$ cat config.mk
export PLATFORM = asap7
export DESIGN_NAME = multicycle_control_flat
export DESIGN_NICKNAME = d
export VERILOG_FILES = /design/src/rtl/cpu_pkg.sv /design/src/rtl/multicycle_control_if.sv /design/src/rtl/alu_decoder.sv /design/src/rtl/multicycle_control.sv /design/src/flat_wrapper.sv
export SDC_FILE = /design/constraint.sdc
export NUM_CORES = 1
export LEC_CHECK = 0
export BUFFER_PORTS_ARGS = -buffer_cell BUFx2_ASAP7_75t_R
export CAP_MARGIN = 25
export CORE_ASPECT_RATIO = 1.25
export CORE_MARGIN = 0.75
export CORE_UTILIZATION = 51
export CORNER = TC
export CTS_CLUSTER_DIAMETER = 50
export DETAILED_ROUTE_END_ITERATION = 8
export PLACE_DENSITY = 0.95
export SYNTH_ARGS = -nofsm -noshare
export SYNTH_HDL_FRONTEND = slang
export SYNTH_SLANG_ARGS = --single-unit
$ cat constraint.sdc
# times in ps, capacitances in fF
create_clock -name clk -period 404 [get_ports clk]
set_input_delay 20.2 -clock clk [delete_from_list [all_inputs] [get_ports clk]]
set_output_delay 20.2 -clock clk [all_outputs]
set_load 2 [all_outputs]
$ cat src/rtl/cpu_pkg.sv
// Shared encodings for the multi-cycle controller: FSM states, opcodes, ALU controls
// and the datapath mux select encodings.
package cpu_pkg;

  // FSM state encodings (plain constants so legacy tools can consume them)
  localparam logic [3:0] StFetch    = 4'd0;
  localparam logic [3:0] StDecode   = 4'd1;
  localparam logic [3:0] StMemAdr   = 4'd2;
  localparam logic [3:0] StMemRead  = 4'd3;
  localparam logic [3:0] StMemWb    = 4'd4;
  localparam logic [3:0] StMemWrite = 4'd5;
  localparam logic [3:0] StExecR    = 4'd6;
  localparam logic [3:0] StExecI    = 4'd7;
  localparam logic [3:0] StAluWb    = 4'd8;
  localparam logic [3:0] StBeq      = 4'd9;
  localparam logic [3:0] StJal      = 4'd10;

  // Opcodes
  localparam logic [6:0] OpLoad   = 7'b0000011;
  localparam logic [6:0] OpStore  = 7'b0100011;
  localparam logic [6:0] OpRtype  = 7'b0110011;
  localparam logic [6:0] OpItype  = 7'b0010011;
  localparam logic [6:0] OpBranch = 7'b1100011;
  localparam logic [6:0] OpJal    = 7'b1101111;

  // ALU control codes
  localparam logic [2:0] AluAdd     = 3'b000;
  localparam logic [2:0] AluSub     = 3'b001;
  localparam logic [2:0] AluAnd     = 3'b010;
  localparam logic [2:0] AluOr      = 3'b011;
  localparam logic [2:0] AluSlt     = 3'b101;
  localparam logic [2:0] AluInvalid = 3'b111;

  typedef enum logic [1:0] {
    AluOpAdd  = 2'b00,
    AluOpSub  = 2'b01,
    AluOpFunc = 2'b10
  } alu_op_e;

  typedef enum logic [1:0] {
    ResAluOut    = 2'b00,
    ResReadData  = 2'b01,
    ResAluResult = 2'b10
  } result_src_e;

  typedef enum logic [1:0] {
    SrcAPc    = 2'b00,
    SrcAOldPc = 2'b01,
    SrcARs1   = 2'b10
  } alu_src_a_e;

  typedef enum logic [1:0] {
    SrcBRs2  = 2'b00,
    SrcBImm  = 2'b01,
    SrcBFour = 2'b10
  } alu_src_b_e;

  typedef enum logic [1:0] {
    ImmI = 2'b00,
    ImmS = 2'b01,
    ImmB = 2'b10,
    ImmJ = 2'b11
  } imm_src_e;

endpackage

$ cat src/rtl/multicycle_control_if.sv
// Controller <-> datapath/memory signal bundle. The controller is the master.
interface multicycle_control_if;
  import cpu_pkg::*;

  logic [6:0]  op;
  logic [2:0]  func3;
  logic [6:0]  func7;
  logic        alu_zero;
  logic        mem_ready;
  logic        pc_write;
  logic        adr_src;
  logic        ir_write;
  logic        mem_write;
  logic        reg_write;
  result_src_e result_src;
  alu_src_a_e  alu_src_a;
  alu_src_b_e  alu_src_b;
  imm_src_e    imm_source;
  logic [2:0]  alu_control;
  logic        illegal_instr;
  logic        instr_done;

  modport master (
    input  op, func3, func7, alu_zero, mem_ready,
    output pc_write, adr_src, ir_write, mem_write, reg_write, result_src,
           alu_src_a, alu_src_b, imm_source, alu_control, illegal_instr, instr_done
  );

  modport slave (
    output op, func3, func7, alu_zero, mem_ready,
    input  pc_write, adr_src, ir_write, mem_write, reg_write, result_src,
           alu_src_a, alu_src_b, imm_source, alu_control, illegal_instr, instr_done
  );
endinterface

$ cat src/rtl/alu_decoder.sv
// Maps the main FSM's alu_op plus instruction fields to an ALU control code.
module alu_decoder
  import cpu_pkg::*;
(
  input  alu_op_e    alu_op_i,
  input  logic [2:0] func3_i,
  input  logic       func7_5_i,
  input  logic       op_5_i,
  output logic [2:0] alu_control_o
);

  // Decode; op[5] separates R-type (sub possible) from I-type (addi only)
  always_comb begin
    alu_control_o = AluInvalid;
    case (alu_op_i)
      AluOpAdd: alu_control_o = AluAdd;
      AluOpSub: alu_control_o = AluSub;
      AluOpFunc: begin
        case (func3_i)
          3'b000:  alu_control_o = (op_5_i && func7_5_i) ? AluSub : AluAdd;
          3'b010:  alu_control_o = AluSlt;
          3'b110:  alu_control_o = AluOr;
          3'b111:  alu_control_o = AluAnd;
          default: alu_control_o = AluInvalid;
        endcase
      end
      default: alu_control_o = AluInvalid;
    endcase
  end

endmodule

$ cat src/rtl/multicycle_control.sv
// Multi-cycle main controller: fetch/decode/execute/memory/writeback sequencing
// for lw, sw, R-type, I-type ALU, beq and jal with a memory ready handshake.
module multicycle_control
  import cpu_pkg::*;
#(
  parameter bit SUPPORT_JAL    = 1'b1,
  parameter bit SUPPORT_ITYPE  = 1'b1,
  parameter bit WAIT_STATES_EN = 1'b1
) (
  input logic                  clk,
  input logic                  rst,
  multicycle_control_if.master ctrl_io
);

  logic [3:0]  state_q, state_d;
  logic        ready;
  logic        pc_write, adr_src, ir_write, mem_write, reg_write, illegal, done;
  result_src_e result_src;
  alu_src_a_e  alu_src_a;
  alu_src_b_e  alu_src_b;
  alu_op_e     alu_op;
  imm_src_e    imm_source;

  assign ready = WAIT_STATES_EN ? ctrl_io.mem_ready : 1'b1;

  // Only func7[5] matters for decoding
  logic unused_func7;
  assign unused_func7 = ^{ctrl_io.func7[6], ctrl_io.func7[4:0]};

  // State register with synchronous reset
  always_ff @(posedge clk) begin
    if (rst) state_q <= StFetch;
    else     state_q <= state_d;
  end

  // Next-state and per-state control outputs
  always_comb begin
    state_d    = StFetch;
    pc_write   = 1'b0;
    adr_src    = 1'b0;
    ir_write   = 1'b0;
    mem_write  = 1'b0;
    reg_write  = 1'b0;
    illegal    = 1'b0;
    done       = 1'b0;
    result_src = ResAluOut;
    alu_src_a  = SrcAPc;
    alu_src_b  = SrcBRs2;
    alu_op     = AluOpAdd;
    case (state_q)
      StFetch: begin
        alu_src_b  = SrcBFour;
        result_src = ResAluResult;
        ir_write   = ready;
        pc_write   = ready;
        state_d    = ready ? StDecode : StFetch;
      end
      StDecode: begin
        alu_src_a = SrcAOldPc;
        alu_src_b = SrcBImm;
        if (ctrl_io.op == OpLoad || ctrl_io.op == OpStore) begin
          state_d = StMemAdr;
        end else if (ctrl_io.op == OpRtype) begin
          state_d = StExecR;
        end else if (SUPPORT_ITYPE && ctrl_io.op == OpItype) begin
          state_d = StExecI;
        end else if (ctrl_io.op == OpBranch) begin
          state_d = StBeq;
        end else if (SUPPORT_JAL && ctrl_io.op == OpJal) begin
          state_d = StJal;
        end else begin
          // PC already advanced in fetch, so the instruction is simply skipped
          illegal = 1'b1;
          done    = 1'b1;
          state_d = StFetch;
        end
      end
      StMemAdr: begin
        alu_src_a = SrcARs1;
        alu_src_b = SrcBImm;
        state_d   = (ctrl_io.op == OpStore) ? StMemWrite : StMemRead;
      end
      StMemRead: begin
        adr_src = 1'b1;
        state_d = ready ? StMemWb : StMemRead;
      end
      StMemWb: begin
        result_src = ResReadData;
        reg_write  = 1'b1;
        done       = 1'b1;
      end
      StMemWrite: begin
        adr_src   = 1'b1;
        mem_write = 1'b1;
        done      = ready;
        state_d   = ready ? StFetch : StMemWrite;
      end
      StExecR: begin
        alu_src_a = SrcARs1;
        alu_op    = AluOpFunc;
        state_d   = StAluWb;
      end
      StExecI: begin
        alu_src_a = SrcARs1;
        alu_src_b = SrcBImm;
        alu_op    = AluOpFunc;
        state_d   = StAluWb;
      end
      StAluWb: begin
        reg_write = 1'b1;
        done      = 1'b1;
      end
      StBeq: begin
        alu_src_a = SrcARs1;
        alu_op    = AluOpSub;
        done      = 1'b1;
        if (ctrl_io.func3 == 3'b000) pc_write = ctrl_io.alu_zero;
        else                         illegal  = 1'b1;
      end
      StJal: begin
        alu_src_a = SrcAOldPc;
        alu_src_b = SrcBFour;
        pc_write  = 1'b1;
        state_d   = StAluWb;
      end
      default: state_d = StFetch;
    endcase
    // No architectural side effects while reset is held
    if (rst) begin
      pc_write  = 1'b0;
      ir_write  = 1'b0;
      mem_write = 1'b0;
      reg_write = 1'b0;
      illegal   = 1'b0;
      done      = 1'b0;
    end
  end

  // Immediate format follows the opcode in every state
  always_comb begin
    case (ctrl_io.op)
      OpStore:  imm_source = ImmS;
      OpBranch: imm_source = ImmB;
      OpJal:    imm_source = ImmJ;
      default:  imm_source = ImmI;
    endcase
  end

  alu_decoder u_alu_decoder (
    .alu_op_i      (alu_op),
    .func3_i       (ctrl_io.func3),
    .func7_5_i     (ctrl_io.func7[5]),
    .op_5_i        (ctrl_io.op[5]),
    .alu_control_o (ctrl_io.alu_control)
  );

  assign ctrl_io.pc_write      = pc_write;
  assign ctrl_io.adr_src       = adr_src;
  assign ctrl_io.ir_write      = ir_write;
  assign ctrl_io.mem_write     = mem_write;
  assign ctrl_io.reg_write     = reg_write;
  assign ctrl_io.result_src    = result_src;
  assign ctrl_io.alu_src_a     = alu_src_a;
  assign ctrl_io.alu_src_b     = alu_src_b;
  assign ctrl_io.imm_source    = imm_source;
  assign ctrl_io.illegal_instr = illegal;
  assign ctrl_io.instr_done    = done;

endmodule

$ cat src/flat_wrapper.sv
// flat-port wrapper written by rule: the top's interface ports become plain ports
module multicycle_control_flat import cpu_pkg::*;
#(
  parameter bit SUPPORT_JAL    = 1'b1,
  parameter bit SUPPORT_ITYPE  = 1'b1,
  parameter bit WAIT_STATES_EN = 1'b1
)
  (clk, rst, ctrl_io_op, ctrl_io_func3, ctrl_io_func7, ctrl_io_alu_zero, ctrl_io_mem_ready, ctrl_io_pc_write, ctrl_io_adr_src, ctrl_io_ir_write, ctrl_io_mem_write, ctrl_io_reg_write, ctrl_io_result_src, ctrl_io_alu_src_a, ctrl_io_alu_src_b, ctrl_io_imm_source, ctrl_io_alu_control, ctrl_io_illegal_instr, ctrl_io_instr_done);
  multicycle_control_if ctrl_io_i ();
  input logic clk;
  input logic rst;
  input wire logic [$bits(ctrl_io_i.op)-1:0] ctrl_io_op;
  input wire logic [$bits(ctrl_io_i.func3)-1:0] ctrl_io_func3;
  input wire logic [$bits(ctrl_io_i.func7)-1:0] ctrl_io_func7;
  input wire logic [$bits(ctrl_io_i.alu_zero)-1:0] ctrl_io_alu_zero;
  input wire logic [$bits(ctrl_io_i.mem_ready)-1:0] ctrl_io_mem_ready;
  output wire logic [$bits(ctrl_io_i.pc_write)-1:0] ctrl_io_pc_write;
  output wire logic [$bits(ctrl_io_i.adr_src)-1:0] ctrl_io_adr_src;
  output wire logic [$bits(ctrl_io_i.ir_write)-1:0] ctrl_io_ir_write;
  output wire logic [$bits(ctrl_io_i.mem_write)-1:0] ctrl_io_mem_write;
  output wire logic [$bits(ctrl_io_i.reg_write)-1:0] ctrl_io_reg_write;
  output wire logic [$bits(ctrl_io_i.result_src)-1:0] ctrl_io_result_src;
  output wire logic [$bits(ctrl_io_i.alu_src_a)-1:0] ctrl_io_alu_src_a;
  output wire logic [$bits(ctrl_io_i.alu_src_b)-1:0] ctrl_io_alu_src_b;
  output wire logic [$bits(ctrl_io_i.imm_source)-1:0] ctrl_io_imm_source;
  output wire logic [$bits(ctrl_io_i.alu_control)-1:0] ctrl_io_alu_control;
  output wire logic [$bits(ctrl_io_i.illegal_instr)-1:0] ctrl_io_illegal_instr;
  output wire logic [$bits(ctrl_io_i.instr_done)-1:0] ctrl_io_instr_done;
  assign ctrl_io_i.op = ctrl_io_op;
  assign ctrl_io_i.func3 = ctrl_io_func3;
  assign ctrl_io_i.func7 = ctrl_io_func7;
  assign ctrl_io_i.alu_zero = ctrl_io_alu_zero;
  assign ctrl_io_i.mem_ready = ctrl_io_mem_ready;
  assign ctrl_io_pc_write = ctrl_io_i.pc_write;
  assign ctrl_io_adr_src = ctrl_io_i.adr_src;
  assign ctrl_io_ir_write = ctrl_io_i.ir_write;
  assign ctrl_io_mem_write = ctrl_io_i.mem_write;
  assign ctrl_io_reg_write = ctrl_io_i.reg_write;
  assign ctrl_io_result_src = ctrl_io_i.result_src;
  assign ctrl_io_alu_src_a = ctrl_io_i.alu_src_a;
  assign ctrl_io_alu_src_b = ctrl_io_i.alu_src_b;
  assign ctrl_io_imm_source = ctrl_io_i.imm_source;
  assign ctrl_io_alu_control = ctrl_io_i.alu_control;
  assign ctrl_io_illegal_instr = ctrl_io_i.illegal_instr;
  assign ctrl_io_instr_done = ctrl_io_i.instr_done;
  multicycle_control #(.SUPPORT_JAL(SUPPORT_JAL), .SUPPORT_ITYPE(SUPPORT_ITYPE), .WAIT_STATES_EN(WAIT_STATES_EN)) u_core (.clk(clk), .rst(rst), .ctrl_io(ctrl_io_i));
endmodule
==> flow_summary.json <==
{
  "final_net_count": 150,
  "cts_num_sinks": 4,
  "worst_pin_slew_ps": 127,
  "io_buffers": 32,
  "required_ps": 384,
  "grt_pass1_wl_um": 391,
  "post-route-min-period_ps": 310,
  "netSwitchingPower_mw": 0.0132,
  "clock-root-buffer": "BUFx2",
  "grt_max_degree": 18,
  "n_antenna_cell": 0,
  "postRouteAntennaNets": 0,
  "dp_cells": 160,
  "path_class": "reg -> out",
  "ys_ff_latch": 4,
  "holdWs_ps": 46.2,
  "dr.first_iter.drc_count": 17,
  "gp_congestion": 0.517,
  "via_count": 1037,
  "powerDensity_nw_per_um2": 3010,
  "finalNonFillerCells": 163,
  "hold_class": "in -> reg",
  "critPathArrivalTime_ps": 289,
  "ys.warnings.count": 1,
  "internal_power_mw": 0.0276,
  "die_w_um": 5.61,
  "syn_area_per_cell_um2": 0.110,
  "fin_crit_sh_pct": 76.6,
  "track_usage_pct": 8.09,
  "maxSlewHeadroom_pct": 60.4,
  "combPwrFrac_pct": 39.4,
  "synth_fp_nets": 119,
  "pre_cts_ws_ps": 135,
  "clk_pin_slew_ps": 10,
  "power.share.clock_pct": 28.8,
  "largest_reg_flops": 4,
  "synth-seq-area-share_pct": 10.8,
  "fin_area_um2": 13.5,
  "remaining_drc_errors": 0,
  "cts_resized": 0,
  "syn_inst": 98,
  "dpl_cell_area_um2": 13.3,
  "cts_tree": "done",
  "via_per_inst": 6.36,
  "switching_share_pct": 32.3,
  "worst_slack_ps": 94.4,
  "finClkSkew_ps": 1.67,
  "wl_um": 232,
  "die-height_um": 6.64,
  "grt_setup_unrepaired": "false",
  "grt_overflow": 0,
  "wl_per_cell_um": 1.42,
  "grt_pass1_vias": 981,
  "top_regs": "u_core.state_q x4",
  "rows": 18,
  "critPathLaunchType": "register",
  "syn2layout_area_growth_pct": 25.5,
  "htree_num_levels": 1,
  "setup.worst_path.end_class": "primary output",
  "clock_path_buffers": 2,
  "power_frac_seq_pct": 31.7,
  "ir_drop_mv": 1.73,
  "initial_core_util_pct": 54.1,
  "synth_cell_types": 25,
  "cts_setup_buffers": 0,
  "dr.pass1.iters": 4,
  "drive_gt1_share_pct": 55.9,
  "synth_area_um2": 10.8,
  "regMostFlops": "u_core.state_q",
  "status": "finished clean",
  "leakage_nw": 13.5,
  "dp_hpwl_um": 194,
  "max-cap-violations": 0,
  "die_area_um2": 37.3,
  "ios": 39,
  "insertion_delay_ps": 34,
  "finalSetupTns_ps": 0,
  "path_max_fanout": 17,
  "fmax_ghz": 3.23,
  "final-setup-viol-count": 0,
  "hold_viol": 0,
  "coreArea_um2": 19.9,
  "numCtsBuffers": 3,
  "cts_hold_buf": 0,
  "finalMaxSlewViolations": 0
}
## placed cells by master, fill, tap and decap left out, types with 3 or more instances in the layout
cell type,netlist,layout
INVx1,9,9
AND2x2,5,5
AO21x1,4,4
INVx2,3,3
NAND2x1,4,4
AND5x1,3,3
AND4x1,8,8
OR2x2,4,4
OA21x2,11,11
AND3x1,12,12
OA31x2,3,3
BUFx2,0,35
OA211x2,5,5
DFFHQNx1,4,4
OR3x1,3,3
## power groups by stage
stage	clock (mW)	combinational [mW]	sequential [mW]
floorplan	0	0.0112	0.0126
global placement	0	0.0157	0.0132
detailed placement	0	0.0160	0.0132
CTS	0.0118	0.0160	0.0129
global route	0.0123	0.0168	0.0130
finish	0.0117	0.0161	0.0129
## worst paths after layout
kind | start | endpoint | slack (ps) | depth (start not counted)
worst min-delay path | ctrl_io_mem_ready | u_core.state_q[0] | 46 | 4
worst min register to register | u_core.state_q[1] | u_core.state_q[2] | 135 | 3
worst max-delay path | u_core.state_q[2] | ctrl_io_alu_control[0] | 94 | 5
worst max register to register | u_core.state_q[0] | u_core.state_q[0] | 166 | 4
## through the flow
stage | util, % | power [mW]
2_1_floorplan | - | 0.0238
3_3_place_gp | 66.8 | 0.0288
3_5_place_dp | 66.8 | 0.0292
4_1_cts | 67.9 | 0.0408
5_1_grt | 67.9 | 0.0421
6_report | 67.9 | 0.0407
## routing by layer
metal / vias up / global-route usage (%) / routed length (um)
M1: 418 / - / -
M2: 532 / 16.2 / 76
M3: 76 / 19.0 / 125
M4: 11 / 1.36 / 24
M5: 0 / 1.96 / 6
M6: 0 / 0 / 0
M7: - / 0 / 0
## critical path, cell delays in order, from the launching register on
cell	delay, ps
DFFHQNx1	103
INVx2	29
AND3x1	34
OA211x2	43
OR2x2	23
BUFx2	21
## area by class of cell
type	count	area (um2)
flip-flops and latches	4	1.17
inverters	12	0.569
multi-input cells	76	8.21
repair buffers	32	2.33
well taps	36	1.05
fillers	117	6.40
clock buffers	3	0.219
## cell families (layout without fill, tap and decap cells)
| logic type | after synthesis | count (layout) | synth area share, % |
|---|---|---|---|
| compound gates | 26 | 26 | 28.4 |
| xor+xnor | 3 | 3 | 4.46 |
| buf+inv | 18 | 47 | 13.1 |
| flops | 4 | 4 | 10.8 |
| simple gates | 47 | 47 | 43.2 |
## synthesized netlist by cell type
cell type / n / share of area (%)
AND5x1: 3 / 3.2
AOI21x1: 2 / 2.2
XOR2x2: 2 / 3.0
NOR2x1: 2 / 1.6
NOR3x1: 2 / 3.0
AND2x2: 5 / 4.1
OA31x2: 3 / 6.1
OR2x6: 1 / 1.6
AND2x4: 1 / 1.4
AO21x1: 4 / 3.2
XNOR2x2: 1 / 1.5
OR2x2: 4 / 3.2
AND3x1: 12 / 9.7
BUFx6f: 5 / 6.8
OA21x2: 11 / 10
DFFHQNx1: 4 / 11
BUFx4f: 1 / 1.1
OR3x1: 3 / 2.4
INVx1: 9 / 3.6
INVx2: 3 / 1.6
OR5x1: 2 / 2.2
AO32x1: 1 / 1.1
NAND2x1: 4 / 3.2
OA211x2: 5 / 5.4
AND4x1: 8 / 7.6
(Power assumes the default switching activity.)
